This design was run with a modified .lib file in place of the original IHP SG13G2 PDK's. Gate delays, capacitances and power were changed (see the excerpt below), so these are not the results of the original IHP SG13G2. The PDK's .lef, .gds and wire RC files are unchanged.

[src/rtl/circuit2_driver.sv]
// Transaction front end for the circuit2 signed datapath: drives operand triples, captures x/z into an in-order result FIFO.
// Optional golden-model checking with a sticky mismatch flag is enabled by defining CIRCUIT2_DRV_CHECK_EN.
module circuit2_driver #(
    parameter int unsigned WIDTH = 32,
    parameter int unsigned DEPTH = 4
) (
    input  logic             clk,
    input  logic             rst,
    input  logic             in_valid,
    output logic             in_ready,
    input  logic [WIDTH-1:0] in_a,
    input  logic [WIDTH-1:0] in_b,
    input  logic [WIDTH-1:0] in_c,
    output logic [WIDTH-1:0] dp_a,
    output logic [WIDTH-1:0] dp_b,
    output logic [WIDTH-1:0] dp_c,
    input  logic [WIDTH-1:0] dp_x,
    input  logic [WIDTH-1:0] dp_z,
    output logic             out_valid,
    input  logic             out_ready,
    output logic [WIDTH-1:0] out_x,
    output logic [WIDTH-1:0] out_z,
    output logic             busy
`ifdef CIRCUIT2_DRV_CHECK_EN
    ,
    output logic             mismatch
`endif
);

    localparam int unsigned AW = (DEPTH > 1) ? $clog2(DEPTH) : 1;
    localparam int unsigned CW = $clog2(DEPTH) + 1;

    typedef enum logic [1:0] {IDLE, DRIVE, CAPTURE} state_t;

    state_t           state;
    state_t           state_nxt;
    logic [AW-1:0]    wr_ptr;
    logic [AW-1:0]    rd_ptr;
    logic [AW-1:0]    rd_ptr_nxt;
    logic [CW-1:0]    count;
    logic [CW-1:0]    count_nxt;
    logic [WIDTH-1:0] mem_x [DEPTH];
    logic [WIDTH-1:0] mem_z [DEPTH];
    logic [WIDTH-1:0] head_x_nxt;
    logic [WIDTH-1:0] head_z_nxt;
    logic             accept;
    logic             push;
    logic             pop;

    // Handshakes, FIFO bookkeeping and the next head value for the registered outputs
    always_comb begin
        accept     = (state == IDLE) && in_valid && in_ready;
        push       = (state == CAPTURE);
        pop        = out_valid && out_ready;
        count_nxt  = count + CW'(push) - CW'(pop);
        rd_ptr_nxt = pop ? rd_ptr + AW'(1) : rd_ptr;
        state_nxt  = state;
        case (state)
            IDLE:    if (accept) state_nxt = DRIVE;
            DRIVE:   state_nxt = CAPTURE;
            CAPTURE: state_nxt = IDLE;
            default: state_nxt = IDLE;
        endcase
        head_x_nxt = mem_x[rd_ptr_nxt];
        head_z_nxt = mem_z[rd_ptr_nxt];
        // The entry being pushed becomes the head when nothing older remains
        if (push && (count == CW'(pop))) begin
            head_x_nxt = dp_x;
            head_z_nxt = dp_z;
        end
    end

    always_ff @(posedge clk or negedge rst) begin
        if (!rst) begin
            state     <= IDLE;
            wr_ptr    <= '0;
            rd_ptr    <= '0;
            count     <= '0;
            dp_a      <= '0;
            dp_b      <= '0;
            dp_c      <= '0;
            in_ready  <= 1'b1;
            out_valid <= 1'b0;
            out_x     <= '0;
            out_z     <= '0;
            busy      <= 1'b0;
        end else begin
            state     <= state_nxt;
            rd_ptr    <= rd_ptr_nxt;
            count     <= count_nxt;
            if (push) wr_ptr <= wr_ptr + AW'(1);
            if (accept) begin
                dp_a <= in_a;
                dp_b <= in_b;
                dp_c <= in_c;
            end
            in_ready  <= (state_nxt == IDLE) && (count_nxt < CW'(DEPTH));
            out_valid <= (count_nxt != '0);
            out_x     <= head_x_nxt;
            out_z     <= head_z_nxt;
            busy      <= (state_nxt != IDLE);
        end
    end

    // Result storage needs no reset; count and pointers define validity
    always_ff @(posedge clk) begin
        if (push) begin
            mem_x[wr_ptr] <= dp_x;
            mem_z[wr_ptr] <= dp_z;
        end
    end

`ifdef CIRCUIT2_DRV_CHECK_EN
    logic signed [WIDTH-1:0] ga, gb, gc, gd, ge, gf, gg, gh, gx, gz;
    logic                    glt, geq;

    // Reference circuit2 evaluated on the operands currently held on dp_a/b/c
    always_comb begin
        ga  = $signed(dp_a);
        gb  = $signed(dp_b);
        gc  = $signed(dp_c);
        gd  = ga + gb;
        ge  = ga + gc;
        gf  = ga - gb;
        glt = (gd < ge);
        geq = (gd == ge);
        gg  = glt ? gd : ge;
        gh  = geq ? gg : gf;
        gx  = glt ? (gg << 1) : gg;
        gz  = geq ? (gh >>> 1) : gh;
    end

    always_ff @(posedge clk or negedge rst) begin
        if (!rst) begin
            mismatch <= 1'b0;
        end else if (push && ((dp_x != $unsigned(gx)) || (dp_z != $unsigned(gz)))) begin
            mismatch <= 1'b1;
        end
    end
`endif

endmodule

[config.mk]
export PLATFORM = ihp-sg13g2
export DESIGN_NAME = circuit2_driver
export DESIGN_NICKNAME = d
export VERILOG_FILES = /design/src/rtl/circuit2_driver.sv
export SDC_FILE = /design/constraint.sdc
export NUM_CORES = 1
export LEC_CHECK = 0
export ABC_AREA = 1
export BUFFER_PORTS_ARGS = -buffer_cell sg13g2_buf_2
export CORE_ASPECT_RATIO = 2
export CORE_UTILIZATION = 60
export DETAILED_ROUTE_END_ITERATION = 10
export LIB_FILES = /design/modified/sg13g2_stdcell_typ_1p20V_25C.lib
export MAX_ROUTING_LAYER = Metal4
export PLACE_DENSITY_LB_ADDON = 0.05
export SETUP_SLACK_MARGIN = 0.2
export SYNTH_ARGS = -nofsm -noshare
export SYNTH_HDL_FRONTEND = slang
export SYNTH_SLANG_ARGS = --single-unit
export TNS_END_PERCENT = 100
[constraint.sdc]
create_clock -name clk -period 3.6 [get_ports clk]
set_input_delay 0.72 -clock clk [delete_from_list [all_inputs] [get_ports clk]]
set_output_delay 0.72 -clock clk [all_outputs]
set_load 0.005 [all_outputs]
[ihp-sg13g2_excerpts/config.mk]
# Some lines of ihp-sg13g2/config.mk
# The design's config.mk overrides what is set with ?=.
export DONT_USE_CELLS += \
sg13g2_lgcp_1 \
sg13g2_sighold \
sg13g2_slgcp_1 \
sg13g2_dfrbp_2
export MIN_ROUTING_LAYER    ?= Metal2
export MAX_ROUTING_LAYER    ?= Metal5
[ihp-sg13g2_excerpts/tech.lef]
# Some lines of ihp-sg13g2/lef/sg13g2_tech.lef
LAYER Metal1
  TYPE ROUTING ;
  DIRECTION HORIZONTAL ;
  PITCH 0.42 ;
  WIDTH 0.16 ;
END Metal1
LAYER Metal2
  TYPE ROUTING ;
  DIRECTION VERTICAL ;
  PITCH 0.48 ;
  WIDTH 0.20 ;
END Metal2
LAYER Metal3
  TYPE ROUTING ;
  DIRECTION HORIZONTAL ;
  PITCH 0.42 ;
  WIDTH 0.20 ;
END Metal3
LAYER Metal4
  TYPE ROUTING ;
  DIRECTION VERTICAL ;
  PITCH 0.48 ;
  WIDTH 0.20 ;
END Metal4
LAYER Metal5
  TYPE ROUTING ;
  DIRECTION HORIZONTAL ;
  PITCH 0.42 ;
  WIDTH 0.20 ;
END Metal5
# Some lines of ihp-sg13g2/lef/sg13g2_stdcell.lef
SITE CoreSite
  CLASS CORE ;
  SIZE 0.48 BY 3.78 ;
END CoreSite
[ihp-sg13g2_excerpts/setRC.tcl]
# Some lines of ihp-sg13g2/setRC.tcl
# kohm/um and pF/um, for estimates until the routed wires are extracted.
set_layer_rc -layer Metal2 -resistance 2.53519E-03 -capacitance 1.69121E-04
set_layer_rc -layer Metal3 -resistance 1.54329E-03 -capacitance 1.82832E-04
set_layer_rc -layer Metal4 -resistance 6.31424E-04 -capacitance 1.66454E-04
set_layer_rc -layer Metal5 -resistance 6.84051E-04 -capacitance 8.57431E-05
set_wire_rc -signal -resistance 2.07259E-03 -capacitance 1.73072E-04
set_wire_rc -clock -resistance 2.48603E-03 -capacitance 1.44812E-04
[ihp-sg13g2_excerpts/modified/cells.lib]
/* modified .lib (not the original values) */
/* Excerpt of the modified library that the flow read. Cells: for some kinds of gate, the type with
   the most instances after synthesis of the first run. Some cells of the worst setup path after
   synthesis of the first run are included. Some of that path's arcs have their delay table, with
   only the index points near the path's slews and loads. Where several tables fit an arc's edges,
   the slowest sets its delay; tables that set no delay on this path are left out. The other tables
   are samples, cut to their first index points. Everything else is left out. */
/* /design/modified/sg13g2_stdcell_typ_1p20V_25C.lib (modified) */
library (sg13g2_stdcell_typ_1p20V_25C) {
  delay_model : table_lookup;
  capacitive_load_unit (1,pf);
  leakage_power_unit : "1pW";
  time_unit : "1ns";
  voltage_unit : "1V";
  nom_voltage : 1.2;
  power_lut_template (POWER_7x7ds1) {
    variable_1 : input_transition_time;
    variable_2 : total_output_net_capacitance;
  }
  lu_table_template (TIMING_DELAY_7x7ds1) {
    variable_1 : input_net_transition;
    variable_2 : total_output_net_capacitance;
  }
  power_lut_template (passive_POWER_7x1ds1) {
    variable_1 : input_transition_time;
  }
  cell (sg13g2_a21oi_1) {
    area : 9.072;
    cell_leakage_power : 216.362;
    pin (Y) {
      direction : "output";
      function : "!((A1*A2)+B1)";
      timing () {
        related_pin : "A2";
        timing_sense : negative_unate;
        timing_type : combinational;
        cell_rise (TIMING_DELAY_7x7ds1) {
          index_1 ("0.0186, 0.0966, 0.174");
          index_2 ("0.001, 0.0234");
          values ( \
            "0.061539, 0.208825", \
            "0.0930994, 0.245993", \
            "0.112152, 0.277173" \
          );
        }
      }
      internal_power () {
        related_pin : "B1";
        rise_power (POWER_7x7ds1) {
          index_1 ("0.0186, 0.0966");
          index_2 ("0.001, 0.0234, 0.039");
          values ( \
            "0.00377017, 0.0045224, 0.00445301", \
            "0.00367024, 0.00410402, 0.00418476" \
          );
        }
      }
    }
    pin (A1) {
      direction : "input";
      capacitance : 0.00241114;
      rise_capacitance : 0.00238874;
      fall_capacitance : 0.00243354;
    }
    pin (A2) {
      direction : "input";
      capacitance : 0.00243959;
      rise_capacitance : 0.00247666;
      fall_capacitance : 0.00240253;
    }
    pin (B1) {
      direction : "input";
      capacitance : 0.00230263;
      rise_capacitance : 0.00235904;
      fall_capacitance : 0.00224623;
    }
  }
  cell (sg13g2_buf_1) {
    area : 7.2576;
    cell_leakage_power : 227.253;
    pin (X) {
      direction : "output";
      function : "A";
    }
    pin (A) {
      direction : "input";
      capacitance : 0.00217285;
      rise_capacitance : 0.00220102;
      fall_capacitance : 0.00214469;
    }
  }
  cell (sg13g2_buf_4) {
    area : 14.5152;
    pin (X) {
      direction : "output";
      function : "A";
      timing () {
        related_pin : "A";
        timing_sense : positive_unate;
        timing_type : combinational;
        cell_rise (TIMING_DELAY_7x7ds1) {
          index_1 ("0.0186, 0.0966, 0.174");
          index_2 ("0.001, 0.0936");
          values ( \
            "0.0751145, 0.15526", \
            "0.119316, 0.200715", \
            "0.150593, 0.234614" \
          );
        }
      }
    }
    pin (A) {
      direction : "input";
      capacitance : 0.00355406;
      rise_capacitance : 0.00370483;
      fall_capacitance : 0.00340331;
    }
  }
  cell (sg13g2_dfrbpq_1) {
    area : 48.9888;
    cell_leakage_power : 730.038;
    pin (Q) {
      direction : "output";
      function : "IQ";
      timing () {
        related_pin : "CLK";
        timing_sense : non_unate;
        timing_type : rising_edge;
        cell_rise (TIMING_DELAY_7x7ds1) {
          index_1 ("0.0186, 0.0966, 0.174");
          index_2 ("0.001, 0.0234");
          values ( \
            "0.168817, 0.23928", \
            "0.209394, 0.280478", \
            "0.237116, 0.30807" \
          );
        }
      }
    }
    pin (CLK) {
      direction : "input";
      capacitance : 0.00271429;
      rise_capacitance : 0.00290996;
      fall_capacitance : 0.002486;
      internal_power () {
        rise_power (passive_POWER_7x1ds1) {
          index_1 ("0.0186, 0.0966, 0.174");
          values ( \
            "0.0108259, 0.0104473, 0.0104732" \
          );
        }
      }
    }
    pin (D) {
      direction : "input";
      capacitance : 0.00139123;
      rise_capacitance : 0.00138134;
      fall_capacitance : 0.00140113;
    }
    pin (RESET_B) {
      direction : "input";
      capacitance : 0.00498493;
      rise_capacitance : 0.00499466;
      fall_capacitance : 0.00497681;
    }
    ff (IQ,IQN) {
      clear : "RESET_B'";
      clocked_on : "CLK";
      next_state : "D";
    }
  }
  cell (sg13g2_inv_1) {
    area : 5.4432;
    cell_leakage_power : 117.816;
    pin (Y) {
      direction : "output";
      function : "!(A)";
      timing () {
        related_pin : "A";
        timing_sense : negative_unate;
        timing_type : combinational;
        cell_rise (TIMING_DELAY_7x7ds1) {
          index_1 ("0.0186, 0.0966, 0.174");
          index_2 ("0.001, 0.0234");
          values ( \
            "0.0197421, 0.081501", \
            "0.0382401, 0.122284", \
            "0.0474809, 0.154589" \
          );
        }
      }
    }
    pin (A) {
      direction : "input";
      capacitance : 0.00229396;
      rise_capacitance : 0.00233536;
      fall_capacitance : 0.00225257;
    }
  }
  cell (sg13g2_mux2_1) {
    area : 18.144;
    cell_leakage_power : 561.653;
    pin (X) {
      direction : "output";
      function : "(!S*A0)+(S*A1)";
      timing () {
        related_pin : "A0";
        timing_sense : positive_unate;
        timing_type : combinational;
        cell_rise (TIMING_DELAY_7x7ds1) {
          index_1 ("0.0186, 0.0966");
          index_2 ("0.001, 0.0234");
          values ( \
            "0.0948702, 0.179673", \
            "0.137516, 0.222718" \
          );
        }
      }
    }
    pin (A0) {
      direction : "input";
      capacitance : 0.00236347;
      rise_capacitance : 0.00239956;
      fall_capacitance : 0.00232737;
    }
    pin (A1) {
      direction : "input";
      capacitance : 0.00245192;
      rise_capacitance : 0.00248787;
      fall_capacitance : 0.00241597;
    }
    pin (S) {
      direction : "input";
      capacitance : 0.00429276;
      rise_capacitance : 0.0043321;
      fall_capacitance : 0.00425343;
    }
  }
  cell (sg13g2_nand2_1) {
    area : 7.2576;
    cell_leakage_power : 96.6823;
    pin (Y) {
      direction : "output";
      function : "!(A*B)";
    }
    pin (A) {
      direction : "input";
      capacitance : 0.00288593;
      rise_capacitance : 0.00292764;
      fall_capacitance : 0.00284422;
    }
    pin (B) {
      direction : "input";
      capacitance : 0.00297812;
      rise_capacitance : 0.00309603;
      fall_capacitance : 0.0028602;
    }
  }
  cell (sg13g2_nand2_2) {
    area : 10.8864;
    pin (Y) {
      direction : "output";
      function : "!(A*B)";
      timing () {
        related_pin : "B";
        timing_sense : negative_unate;
        timing_type : combinational;
        cell_fall (TIMING_DELAY_7x7ds1) {
          index_1 ("0.0186, 0.0966");
          index_2 ("0.001, 0.0468");
          values ( \
            "0.0399124, 0.15849", \
            "0.068253, 0.202482" \
          );
        }
      }
    }
    pin (A) {
      direction : "input";
      capacitance : 0.00559162;
      rise_capacitance : 0.00568422;
      fall_capacitance : 0.00549903;
    }
    pin (B) {
      direction : "input";
      capacitance : 0.00571313;
      rise_capacitance : 0.00595231;
      fall_capacitance : 0.00547395;
    }
  }
  cell (sg13g2_nor2_1) {
    area : 7.2576;
    cell_leakage_power : 174.969;
    pin (Y) {
      direction : "output";
      function : "!(A+B)";
      internal_power () {
        related_pin : "B";
        rise_power (POWER_7x7ds1) {
          index_1 ("0.0186, 0.0966");
          index_2 ("0.001, 0.0234");
          values ( \
            "0.00304878, 0.00361903", \
            "0.00293493, 0.00327331" \
          );
        }
      }
    }
    pin (A) {
      direction : "input";
      capacitance : 0.003588;
      rise_capacitance : 0.00355437;
      fall_capacitance : 0.00362163;
    }
    pin (B) {
      direction : "input";
      capacitance : 0.00344449;
      rise_capacitance : 0.00353147;
      fall_capacitance : 0.0033575;
    }
  }
  cell (sg13g2_nor2_2) {
    area : 10.8864;
    pin (Y) {
      direction : "output";
      function : "!(A+B)";
      timing () {
        related_pin : "B";
        timing_sense : negative_unate;
        timing_type : combinational;
        cell_rise (TIMING_DELAY_7x7ds1) {
          index_1 ("0.0966, 0.174");
          index_2 ("0.001, 0.0234");
          values ( \
            "0.0515849, 0.133242", \
            "0.062146, 0.161613" \
          );
        }
      }
    }
    pin (A) {
      direction : "input";
      capacitance : 0.00684792;
      rise_capacitance : 0.00679397;
      fall_capacitance : 0.00690187;
    }
    pin (B) {
      direction : "input";
      capacitance : 0.0066131;
      rise_capacitance : 0.00678632;
      fall_capacitance : 0.00643986;
    }
  }
  cell (sg13g2_o21ai_1) {
    area : 9.072;
    cell_leakage_power : 172.23;
    pin (Y) {
      direction : "output";
      function : "!((A1+A2)*B1)";
      timing () {
        related_pin : "B1";
        timing_sense : negative_unate;
        timing_type : combinational;
        when : "(!A1 * A2)";
        cell_fall (TIMING_DELAY_7x7ds1) {
          index_1 ("0.0186, 0.0966");
          index_2 ("0.001, 0.0234");
          values ( \
            "0.0299218, 0.122913", \
            "0.0502923, 0.161607" \
          );
        }
      }
    }
    pin (A1) {
      direction : "input";
      capacitance : 0.00357384;
      rise_capacitance : 0.00367203;
      fall_capacitance : 0.00347566;
    }
    pin (A2) {
      direction : "input";
      capacitance : 0.00354104;
      rise_capacitance : 0.00373919;
      fall_capacitance : 0.00334288;
    }
    pin (B1) {
      direction : "input";
      capacitance : 0.00340221;
      rise_capacitance : 0.0034976;
      fall_capacitance : 0.00330682;
    }
  }
  cell (sg13g2_or2_1) {
    area : 9.072;
    cell_leakage_power : 196.47;
    pin (X) {
      direction : "output";
      function : "(A+B)";
      timing () {
        related_pin : "B";
        timing_sense : positive_unate;
        timing_type : combinational;
        cell_fall (TIMING_DELAY_7x7ds1) {
          index_1 ("0.0186, 0.0966");
          index_2 ("0.001, 0.0234, 0.039");
          values ( \
            "0.0645122, 0.113096, 0.139988", \
            "0.0884827, 0.137716, 0.164851" \
          );
        }
      }
    }
    pin (A) {
      direction : "input";
      capacitance : 0.002765;
      rise_capacitance : 0.00275442;
      fall_capacitance : 0.00277557;
    }
    pin (B) {
      direction : "input";
      capacitance : 0.00257277;
      rise_capacitance : 0.00263084;
      fall_capacitance : 0.0025147;
    }
  }
  cell (sg13g2_tiehi) {
    area : 7.2576;
    cell_leakage_power : 76.0666;
    pin (L_HI) {
      direction : "output";
      function : "1";
    }
  }
  cell (sg13g2_xnor2_1) {
    area : 14.5152;
    cell_leakage_power : 294.098;
    pin (Y) {
      direction : "output";
      function : "!(A^B)";
    }
    pin (A) {
      direction : "input";
      capacitance : 0.00489096;
      rise_capacitance : 0.00491983;
      fall_capacitance : 0.00486208;
    }
    pin (B) {
      direction : "input";
      capacitance : 0.00442683;
      rise_capacitance : 0.00444536;
      fall_capacitance : 0.0044083;
    }
  }
  cell (sg13g2_xor2_1) {
    area : 14.5152;
    pin (X) {
      direction : "output";
      function : "(A^B)";
      timing () {
        related_pin : "B";
        timing_sense : positive_unate;
        timing_type : combinational;
        when : "!A";
        cell_rise (TIMING_DELAY_7x7ds1) {
          index_1 ("0.0186, 0.0966");
          index_2 ("0.001, 0.0234");
          values ( \
            "0.0965679, 0.262318", \
            "0.136967, 0.305518" \
          );
        }
      }
    }
    pin (A) {
      direction : "input";
      capacitance : 0.00499838;
      rise_capacitance : 0.00505788;
      fall_capacitance : 0.00493889;
    }
    pin (B) {
      direction : "input";
      capacitance : 0.00446798;
      rise_capacitance : 0.00453859;
      fall_capacitance : 0.00439737;
    }
  }
}
# results with the modified .lib
* After elaboration in Yosys (flattened, before gate mapping)
Memory sizes are Yosys's and may differ from the RTL's.
Index checks and enable logic that the tools add are counted.
** Storage, ports and cells
- Memories kept :: 2
- Memory bits (writable) :: 256
- Logic and storage cells :: 38
- Input port bits :: 164
- Register bits after elaboration :: 172
** Operators by class
- Equality and inequality tests :: 3
- Magnitude comparators :: 1
- Reduce and logical (&&, ||, !) cells :: 9
- $add $sub $neg :: 4
- Mux-type cells :: 7
** Memories
- mem_x :: words 4, width 32, read ports 1, clocked after Yosys merged registers in 0, write ports 1, line 42 : logic [WIDTH-1:0] mem_x [DEPTH];
- mem_z :: words 4, width 32, read ports 1, clocked after Yosys merged registers in 0, write ports 1, line 43 : logic [WIDTH-1:0] mem_z [DEPTH];
** Operators with widths (count)
- 32-bit 2-to-1 mux :: 2
- 1-bit logical AND :: 5
- 2-bit by 1-bit adder with 2-bit output, second input constant :: 2
- 2-bit zero test :: 2
- 2-bit 2-to-1 mux :: 2
- 2-bit case mux with 2 select lines :: 1
- 3-bit by 1-bit adder with 3-bit output :: 1
- 3-bit by 1-bit == test with 1-bit output :: 1
- 3-bit less-than comparator, second input constant :: 1
- 3-bit nonzero test :: 1
- 3-bit by 1-bit subtractor with 3-bit output :: 1
- 2-bit by 1-bit == test with 1-bit output, second input constant :: 1
- 2-bit == test, second input constant :: 1
- 1-bit 2-to-1 mux :: 2
- 2-bit nonzero test :: 1

* Depth between registers and ports, before layout
Gate-level depths: netlist of the first run.
- Depth in word-level cells :: 7
- Gate-level depth with buffers :: 11

* Least setup slack after synthesis of the first run
OpenSTA, ideal clock, no wires.
- Path type :: input port to flip-flop
- Start point :: input out_ready
- End point :: register out_x[0]
- Path slack :: 1.890 ns
- Stages on the path :: 8
- Arrival time :: 1.576 ns
- Required time :: 3.465 ns
- Cell sequence :: nand2_2 nor2_2 xor2_1 buf_4 buf_2 o21ai_1 or2_1 a21oi_1
** Between the ends
- Word-level cells in the longest chain between the ends :: 4
- Elaborated cells on any way between the ends :: 6
** Ends and longest elaborated chain
- start: declaration :: line 20 : input logic out_ready,
- 1-bit logical AND (*) :: line 54 : pop = out_valid && out_ready;
- 2-bit 2-to-1 mux / 3-bit by 1-bit == test with 1-bit output (equally long branches) :: line 56, 67
- memory 4 x 32 bit / 1-bit logical AND (equally long branches)
- 32-bit 2-to-1 mux (*) :: line 67 : if (push && (count == CW'(pop))) begin
- net head_x_nxt[0] :: line 44 : logic [WIDTH-1:0] head_x_nxt;
- end signal: assignment :: line 99 : out_x <= head_x_nxt;
- end: declaration :: line 21 : output logic [WIDTH-1:0] out_x,
The timed path passes the listed nets; every way through them passes the cells marked *.
A chain may end at the register's enable or synchronous reset.

* Final worst setup path of the first run
- Start point :: register state[1]
- End point :: memory mem_x[1][24]
** Between the ends
- Word-level cells in the longest chain between the ends :: 3
** Ends and longest elaborated chain
- start: declaration :: line 35 : state_t state;
- start signal: assignment :: line 88 : state <= state_nxt;
- 2-bit == test :: line 53 : push = (state == CAPTURE);
- 1-bit 2-to-1 mux :: line 107 : if (push) begin
- 1-bit 2-to-1 mux (not written as such) :: line 108 : mem_x[wr_ptr] <= dp_x;
- end: declaration :: line 42
No other way between the ends.

* The excerpt's cells in the synthesized netlist of the first run
** Cells by type
- dfrbpq_1 :: count 428, area 20967.2 sq um
- nor2_1 :: count 333, area 2416.8 sq um
- nand2_1 :: count 263, area 1908.7 sq um
- a21oi_1 :: count 258, area 2340.6 sq um
- o21ai_1 :: count 196, area 1778.1 sq um
- mux2_1 :: count 96, area 1741.8 sq um
- inv_1 :: count 77, area 419.1 sq um
- buf_1 :: count 67, area 486.3 sq um
- or2_1 :: count 65, area 589.7 sq um
- xnor2_1 :: count 5, area 72.6 sq um
- nor2_2 :: count 3, area 32.7 sq um
- buf_4 :: count 2, area 29.0 sq um
- xor2_1 :: count 1, area 14.5 sq um
- nand2_2 :: count 1, area 10.9 sq um
- tiehi :: count 1, area 7.3 sq um
- other types (5) :: count 64, area 584.2 sq um
- total :: count 1860, area 33399.5 sq um

* Slew, load and delay along the worst setup path after synthesis of the first run
OpenSTA, ideal clock, no wires.
** Launch
- Path type :: input port to flip-flop
- Arrival at the input port :: 0.7200 ns
** Arcs
- nand2_2 :: pins B -> Y, edges rise -> fall, slew at the input 0.0000 ns, output load 0.0231 pF, cell delay 0.0885 ns, arrival at the output 0.8085 ns
- nor2_2 :: pins B -> Y, edges fall -> rise, slew at the input 0.1001 ns, output load 0.0141 pF, cell delay 0.1002 ns, arrival at the output 0.9087 ns
- xor2_1 :: pins B -> X, edges rise -> rise, slew at the input 0.0868 ns, output load 0.0085 pF, cell delay 0.1880 ns, arrival at the output 1.0967 ns
- buf_4 :: pins A -> X, edges rise -> rise, slew at the input 0.1268 ns, output load 0.0256 pF, cell delay 0.1534 ns, arrival at the output 1.2501 ns
- buf_2 :: pins A -> X, edges rise -> rise, slew at the input 0.0494 ns, output load 0.0350 pF, cell delay 0.1306 ns, arrival at the output 1.3807 ns
- o21ai_1 :: pins B1 -> Y, edges rise -> fall, slew at the input 0.0865 ns, output load 0.0025 pF, cell delay 0.0550 ns, arrival at the output 1.4357 ns
- or2_1 :: pins B -> X, edges fall -> fall, slew at the input 0.0440 ns, output load 0.0024 pF, cell delay 0.0754 ns, arrival at the output 1.5111 ns
- a21oi_1 :: pins A2 -> Y, edges fall -> rise, slew at the input 0.0200 ns, output load 0.0014 pF, cell delay 0.0646 ns, arrival at the output 1.5757 ns
** End of the path
- Arrival time :: 1.5757 ns
- Required time :: 3.4654 ns
- Path slack :: 1.8896 ns

# results with the modified .lib
==> results of run 1 <==
synthesized netlist by cell type:
cell	count
tiehi	1
or2_1	65
nor2_2	3
xnor2_1	5
nor3_1	2
dfrbpq_1	428
mux2_1	96
buf_1	67
a21oi_1	258
buf_2	57
nand3_1	2
xor2_1	1
nand2_2	1
inv_1	77
nor2_1	333
nand2_1	263
nor2b_1	2
o21ai_1	196
buf_4	2
nand3b_1	1
cell usage in the layout (no fill, tap or decap), types with 65 or more instances in the layout:
master / count
buf_16: 65
nand2_1: 263
a21oi_1: 258
or2_1: 65
buf_2: 329
mux2_1: 96
dfrbpq_1: 428
inv_1: 77
tiehi: 256
nor2_1: 333
o21ai_1: 196
buf_1: 208
per-stage QoR:
step / cell area [um^2] / hold WS (ps) / worst slack, ps / utilization
2_1_floorplan: 35300 / 292 / 1890 / -
3_3_place_gp: 38700 / 304 / 1190 / 0.707
3_5_place_dp: 38700 / 308 / 1110 / 0.707
4_1_cts: 41700 / 317 / 1340 / 0.761
5_1_grt: 41700 / 325 / 1100 / 0.761
6_report: 41700 / 316 / 1360 / 0.761
power by group:
part           internal, mW  switching (mW)
sequential             9.43           0.753
clock                  3.67            1.32
combinational          2.94            2.37
total                  16.0            4.44
metal layers:
metal	wire length [um]	track usage	vias to the layer above
Metal5	0	-	-
Metal4	2290	0.00437	0
Metal1	-	-	7654
Metal2	37900	0.321	6845
Metal3	27700	0.169	334
worst max path at each step:
stage / to / cells after the start
after floorplan: out_x[0] / 8
final: mem_x[1][24] / 10
after CTS: mem_x[1][24] / 10
after detailed placement: out_x[14] / 10
after global routing: mem_x[1][24] / 10
after global placement: out_x[12] / 10
worst max-delay path, cell delays in order (launching register included):
cell,delay [ps]
dfrbpq_1,230
inv_1,60
nor2_2,150
nand2_1,190
nor2_1,470
buf_1,280
buf_1,200
buf_1,170
buf_1,190
nor2_1,60
a21oi_1,80
state kept, by name, indices dropped and copies added (netlist names), 2 cells and up:
register  flops
out_z        32
wr_ptr        2
out_x        32
dp_a         32
mem_x       128
dp_c         32
dp_b         32
state         2
mem_z       128
count         3
rd_ptr        2
area by class of cell:
type                            count  share of cell area
Tie cell                          256              0.0446
Multi-Input combinational cell   1228               0.263
Timing Repair Buffer              538               0.108
Clock buffer                       65              0.0707
Clock inverter                      1            0.000261
Inverter                           77              0.0101
Sequential cell                   428               0.503
cell families (layout without fill, tap and decap cells):
| family | Yosys count | after routing | synth area share |
|---|---|---|---|
| AOI/OAI and AO/OA | 454 | 454 | 0.123 |
| buffers and inverters | 203 | 681 | 0.0435 |
| other | 1 | 256 | 0.000217 |
| DFF | 428 | 428 | 0.628 |
| xor gates and xnor gates | 6 | 6 | 0.00261 |
| and+or+nand+nor | 672 | 672 | 0.150 |
| muxes | 96 | 96 | 0.0522 |
==> flow_metrics.tcl, run 1 <==
set metrics [dict create \
    fin_cells 2593 \
    syn_area_mm2 0.0334 \
    clkTransAtPathRegs_ps 30 \
    grt_usage 0.165 \
    placementRows 87 \
    status "completed" \
    grt_pass1_wl_um 104000 \
    max_cap_violations 0 \
    ir_drop_mv 5.97 \
    nWellTaps 0 \
    r2r_end "mem_x[1][24]" \
    syn_to_final_growth_pct 24.8 \
    min_path_cells 2 \
    synth_seq_area_share 0.628 \
    drive_gt1_frac 0.154 \
    initial_core_util 0.610 \
    worst-path-max-fanout 8 \
    drt-initial-drc-count 842 \
    core_area_mm2 0.0548 \
    whs_endpoint "mem_z[0][24]" \
    die_area_mm2 0.0744 \
    num_vias 14800 \
    place_hpwl_um 52900 \
    die_h_um 369 \
    regToRegStartpoint "state[1]" \
    ctsHoldBuffers 0 \
    ys_types 20 \
    multi_input_area_mm2 0.0110 \
    wl_um 68000 \
    register_area_mm2 0.0210 \
    min_period_ps 2240 \
    drt-pass1-iter-count 5 \
    hold_viol_final 0 \
    cts_sinks 428 \
    p_leak_nw 1680 \
    routedWlPerCell_um 26.2 \
    crit_required_ps 3750 \
    grt_pass1_vias 14800 \
    yosys_warnings 1 \
    antenna_cells 0 \
    placed_cells 2527 \
    numCtsBuffers 63 \
    min_path_type "flop to flop" \
    final.setup_skew_ps 6.72 \
    tns_ps 0 \
    slew_headroom 0.720 \
    die_w_um 202 \
    synth_top_cell_area_share 0.628 \
    n_fill_cell 2322 \
    synth_seq_cells 428 \
    critPathLaunch "state[1]" \
    clk_path_buf_depth 3 \
    antenna_found_initial 0 \
    htreeDepth 3 \
    r2r_slack_ps 1360 \
    rsz0062_at_grt "no" \
    critical_path_class "flop to flop" \
    io_pins 327 \
    synthTopCellsByArea "dfrbpq_1 (63%), nor2_1 (7.2%), a21oi_1 (7.0%)" \
    rr_worst_depth 10 \
    critPathCaptureType "flop" \
    final-setup-viol-count 0 \
    postCtsSetupBuffers 0 \
    drv_fanout 0 \
    synthCells 1860 \
    clock-root-buffer "buf_16" \
    power_mw 20.5 \
    final.period_utilization 0.621 \
    grt_overflow 0 \
    worst_ep_arrival_time_ps 2380 \
    place.gp.congestion 0.781 \
    tightestPinTransition_ps 702 \
    worstSkewPairLatency_ps 300 \
    p_per_area_mw_per_mm2 491 \
    port_buffers 326 \
    viasPerCell 5.72 \
    drv_slew 0 \
    holdCritStartpoint "mem_z[0][24]" \
    synth.avg_cell_area_um2 18.0 \
    postCtsResizedCells 0 \
    fmax_ghz 0.447 \
    grt_max_degree 9 \
    fin_nets 2756 \
    yosysTopAreaCell "dfrbpq_1" \
    cts_tree "done" \
    startpoint_type "flop" \
    drtAntennaViolNets 0 \
    drc 0 \
]
(Power assumes the default switching activity.)
==> inputs of run 2 (changes only) <==
ABC_AREA = 0   (was 1)
CORE_UTILIZATION = 52   (was 60)
clock period = 1.95 ns   (was 3.6 ns; I/O delays follow)
# results with the modified .lib
==> run 2 against run 1 <==
Effect of this change:
- register-to-register slack worse by 1100 ps
- power rose by 100%
- non-clock buffer count grew 151
- sequential share of layout area shrank 7.3 points
- largest cell class unchanged
- sequential power is 87% higher
- die area grew 34%
- via count increased by 16%
- hold slack got worse by 6.3 ps
- final cell count grew 2.9%
- count of clock-buffer cells in the layout unchanged
- fmax increased by 35%
- critical path depth decreased by 1
==> flow_metrics.tcl, run 2 <==
set metrics [dict create \
    yosysMostFrequentCell "dfrbpq_1" \
    p_leak_nw 3040 \
    largestRegisters "mem_x x128, mem_z x128" \
    clkTransAtPathRegs_ps 30 \
    initial_core_util 0.528 \
    synthCells 1922 \
    hold_viol_final 0 \
    synth.avg_cell_area_um2 21.0 \
    critical_path_class "flop to flop" \
    r2r_end "out_z[19]" \
    status "completed" \
    wl_um 86800 \
    placementRows 103 \
    grt_pass1_wl_um 132000 \
    critPathCaptureType "flop" \
    cts_sinks 428 \
    fmax_ghz 0.604 \
    synth_top_cell_area_share 0.518 \
    place_hpwl_um 67300 \
    cts_tree "done" \
    synth_seq_cells 428 \
    slew_headroom 0.876 \
    drt-initial-drc-count 1168 \
    min_path_type "input pin to flop" \
    die_w_um 232 \
    routedWlPerCell_um 32.5 \
    antenna_cells 0 \
    place.gp.congestion 0.676 \
    antenna_found_initial 1 \
    synthTopCellsByArea "dfrbpq_1 (52%), mux2_1 (19%), a221oi_1 (4.6%)" \
    rr_worst_depth 9 \
    numCtsBuffers 63 \
    max_cap_violations 0 \
    final_common_cell "dfrbpq_1" \
    rsz0062_at_grt "no" \
    worst_ep_arrival_time_ps 1820 \
    die_area_mm2 0.0997 \
    final-setup-viol-count 0 \
    synth_seq_area_share 0.518 \
    htreeDepth 3 \
    drt-pass1-iter-count 5 \
    drc 0 \
    drv_fanout 0 \
    fin_nets 2832 \
    cp-endpoint "out_z[19]" \
    grt_max_degree 9 \
    grt_overflow 0 \
    drv_slew 0 \
    port_buffers 326 \
    core_area_mm2 0.0766 \
    yosysTopAreaCell "dfrbpq_1" \
    worstSkewPairLatency_ps 300 \
    startpoint_type "flop" \
    worst-path-max-fanout 8 \
    final.period_utilization 0.849 \
    grt_usage 0.155 \
    final_cell_mix "dfrbpq_1 (428), mux2_1 (416), buf_2 (382)" \
    die_h_um 429 \
    drive_gt1_frac 0.181 \
    clk_path_buf_depth 3 \
    clock-root-buffer "buf_16" \
    postCtsSetupBuffers 0 \
    power_mw 41.1 \
    drtAntennaViolNets 0 \
    ctsHoldBuffers 0 \
    regToRegStartpoint "out_valid" \
    min_period_ps 1650 \
    post-route-worst-setup-slack_ps 295 \
    yosys_most_used_dff "dfrbpq_1" \
    critPathLaunch "out_valid" \
    crit_required_ps 2120 \
    synth_common_cells "dfrbpq_1 (428), mux2_1 (416), buf_1 (195), a21oi_1 (130)" \
    ir_drop_mv 15.5 \
    io_pins 327 \
    tns_ps 0 \
    p_per_area_mw_per_mm2 844 \
    nWellTaps 0 \
    r2r_slack_ps 300 \
    grt_pass1_vias 17800 \
    ys_types 31 \
    pre_cts_slack_ps 60.6 \
    n_fill_cell 3714 \
    tightestPinTransition_ps 310 \
    viasPerCell 6.45 \
    final.setup_skew_ps 7.19 \
    num_vias 17200 \
    syn_to_final_growth_pct 20.5 \
    yosys_warnings 1 \
    syn_area_mm2 0.0405 \
]
-- run 2: changes by cell type in the layout (fill, tap and decap cells not counted), sizes merged, moves of 128 or more --
cell    delta
a21oi    -128
a221oi   +128
buf      +151
mux2     +320
nand2    -260
nor2     -328
o21ai    -131
-- run 2: worst max-delay path, cell delays in order (launching register included) --
cell	delay (ps)
dfrbpq_1	200
buf_4	160
buf_8	120
buf_2	120
buf_1	170
buf_1	160
and3_1	130
a221oi_1	80
a221oi_1	200
mux2_1	170
-- run 2: final cells by class --
class,instances,area (um^2),area share
clock buffer,65,2950,0.0605
clock inverter,1,10.9,0.000223
inverter,8,45.4,0.000930
multi-input combinational,1222,16900,0.346
sequential,428,21000,0.430
tie,256,1860,0.0381
timing repair buffer,689,6050,0.124
-- run 2: where the power goes --
part | internal [mW] | switching, mW
combinational | 8.23 | 4.55
clock | 6.78 | 2.51
sequential | 17.4 | 1.67
total | 32.4 | 8.74
-- run 2: how the worst min path moves through the flow --
stage | from | end | slack [ps] | cells after the start
3_5_place_dp | state[0] | state[1] | 320 | 2
6_report | in_a[23] | dp_a[23] | 310 | 2
3_3_place_gp | state[1] | state[1] | 310 | 1
4_1_cts | in_a[29] | dp_a[29] | 250 | 2
5_1_grt | in_a[29] | dp_a[29] | 240 | 2
2_1_floorplan | state[0] | state[1] | 290 | 2
-- run 2: cells by family (layout without fill, tap and decap cells) --
kind of cell,after synthesis,after routing,share of synthesized area
muxes,416,416,0.187
xor gates and xnor gates,7,7,0.00251
other,1,256,0.000179
and+or+nand+nor,408,408,0.117
DFF,428,428,0.518
buffers and inverters,271,763,0.0643
AOI/OAI and AO/OA,391,391,0.111
-- run 2: through the flow --
| step | util | cells | cell area [um^2] | hold slack [ps] |
|---|---|---|---|---|
| after CTS | 0.636 | 2669 | 48700 | 247 |
| after floorplan | - | 2177 | 42300 | 291 |
| final | 0.636 | 2669 | 48800 | 310 |
| after global placement | 0.597 | 2602 | 45800 | 308 |
| after global routing | 0.636 | 2669 | 48800 | 240 |
| after detailed placement | 0.597 | 2603 | 45800 | 320 |
-- run 2: repair_timing --
action,CTS,global route
pin swaps,0,3
resized for setup,1,15
endpoints found under the setup margin,8,124
-- run 2: per-layer routing --
layer   GRT usage  wire length [um]  vias up
Metal5          -                 0        -
Metal4    0.00474              3400        0
Metal3      0.162             36500      475
Metal2      0.298             46900     8093
Metal1          -                 -     8636
==> inputs of run 3 (changes only) <==
ABC_AREA = 1   (was 0)
CORE_UTILIZATION = 51   (was 52)
clock period = 1.4 ns   (was 1.95 ns; I/O delays follow)
# results with the modified .lib
==> run 3 against run 2 <==
Effect of this change:
- the run now ends with setup timing unresolved
- via count fell by 8.7%
- clock power rose by 39%
- count of clock-buffer cells in the layout did not move
- largest power group unchanged
==> flow_metrics.tcl, run 3 (synthesis results as in run 1) <==
set metrics [dict create \
    core_area_mm2 0.0648 \
    drtAntennaViolNets 0 \
    final_cell_mix "dfrbpq_1 (426), buf_2 (375), tiehi (256)" \
    antenna_found_initial 0 \
    cts_sinks 428 \
    final.setup_skew_ps 6.87 \
    finalCoreUtilization 0.800 \
    grt_max_degree 9 \
    worst_ep_arrival_time_ps 1630 \
    initial_core_util 0.515 \
    wl_um 79400 \
    drive_gt1_frac 0.414 \
    placed_cells 2609 \
    syn_to_final_growth_pct 55.2 \
    io_pins 327 \
    antenna_cells 0 \
    die_h_um 397 \
    drv_fanout 0 \
    placementRows 95 \
    min_period_ps 1470 \
    final_common_cell "dfrbpq_1" \
    max_cap_violations 0 \
    hold_viol_final 0 \
    clk_path_buf_depth 3 \
    grt_usage 0.153 \
    drt-pass1-iter-count 5 \
    critPathCaptureType "flop" \
    routedWlPerCell_um 28.9 \
    critical_path_class "flop to flop" \
    final.period_utilization 1.05 \
    clkTransAtPathRegs_ps 30 \
    tns_ps -1220 \
    register_area_mm2 0.0210 \
    clock-root-buffer "buf_16" \
    htreeDepth 3 \
    drc 0 \
    drv_slew 0 \
    ctsHoldBuffers 0 \
    slew_headroom 0.904 \
    multi_input_area_mm2 0.0130 \
    grt_overflow 0 \
    p_per_area_mw_per_mm2 1220 \
    drt-initial-drc-count 884 \
    cts_tree "done" \
    post-route-worst-setup-slack_ps -70.1 \
    fmax_ghz 0.680 \
    startpoint_type "flop" \
    grt_pass1_vias 15800 \
    status "finished, violations left" \
    tightestPinTransition_ps 242 \
    grt_pass1_wl_um 113000 \
    numCtsBuffers 63 \
    worst-path-max-fanout 8 \
    num_vias 15700 \
    port_buffers 326 \
    rsz0062_at_grt "yes" \
    worstSkewPairLatency_ps 300 \
    ir_drop_mv 48.2 \
    pre_cts_slack_ps -340 \
    die_w_um 216 \
    violations "setup timing" \
    final-setup-viol-count 55 \
    viasPerCell 5.71 \
    min_path_type "input pin to flop" \
    p_leak_nw 2270 \
    fin_nets 2912 \
    largestRegisters "mem_x x128, mem_z x128" \
    fin_cells 2749 \
    crit_required_ps 1560 \
    whs_ps 176 \
    place_hpwl_um 56200 \
    place.gp.congestion 0.626 \
    nWellTaps 0 \
    n_fill_cell 2327 \
    die_area_mm2 0.0857 \
]
-- run 3: cell count changes in the layout (fill, tap and decap cells not counted), sizes merged, moves of 63 or more --
cell	previous run	this run
nand2	4	264
a21oi	130	258
nand3b	128	1
a221oi	128	0
inv	9	78
or2	1	65
mux2	416	96
o21ai	65	196
and2	65	0
and3	66	0
and4	64	0
a21o	66	0
nor2	8	336
nor2b	65	2
-- run 3: per-stage QoR --
stage	instance area, um^2	power (mW)
floorplan	35300	34.8
global placement	40600	41.6
detailed placement	40700	42.0
CTS	47800	59.5
global route	51800	65.8
finish	51800	63.4
-- run 3: critical path, cell delays in order (launching register included) --
cell and delay (ps):
dfrbpq_2 200, nand2_2 120, nor2_2 130, xor2_1 230, buf_2 180, buf_8 130, buf_16 90, a21oi_1 50
nor2_1 110, a21oi_2 90
-- run 3: path summary, 6_finish.rpt --
kind | start | to | slack (ps) | cells after the start
setup reg to reg | out_valid | out_x[19] | -70 | 9
max in group asynchronous | rst | dp_b[31] | 500 | 5
hold reg to reg | mem_x[2][29] | mem_x[2][29] | 310 | 2
setup / recovery | out_valid | out_x[19] | -70 | 9
min in group asynchronous | rst | dp_c[14] | 290 | 2
hold / removal | dp_z[18] | out_z[18] | 180 | 3
-- run 3: report_power, final --
group | total, mW | internal (mW) | switching (mW)
clock network | 12.9 | 9.44 | 3.48
registers | 26.6 | 24.3 | 2.38
logic | 23.8 | 15.9 | 7.94
-- run 3: cell type report --
| type | count | share of cell area |
|---|---|---|
| clock buffer | 65 | 0.0569 |
| clock inverter | 1 | 0.000210 |
| inverter | 77 | 0.00816 |
| multi-input combinational | 1228 | 0.250 |
| sequential | 428 | 0.405 |
| tie | 256 | 0.0358 |
| timing repair buffer | 694 | 0.244 |
-- run 3: what timing repair did --
action                     CTS  global route
setup buffers               33            41
hold endpoints to repair     0             0
pin swaps                   85            71
setup endpoints to repair  212           398
gates resized for setup    489           454
-- run 3: metal layers --
metal   global-route usage  vias up  routed length [um]
Metal5                   -        -                   0
Metal4             0.00114        0                2650
Metal3               0.156      374               30800
Metal2               0.301     7308               46000
Metal1                   -     8020                   -
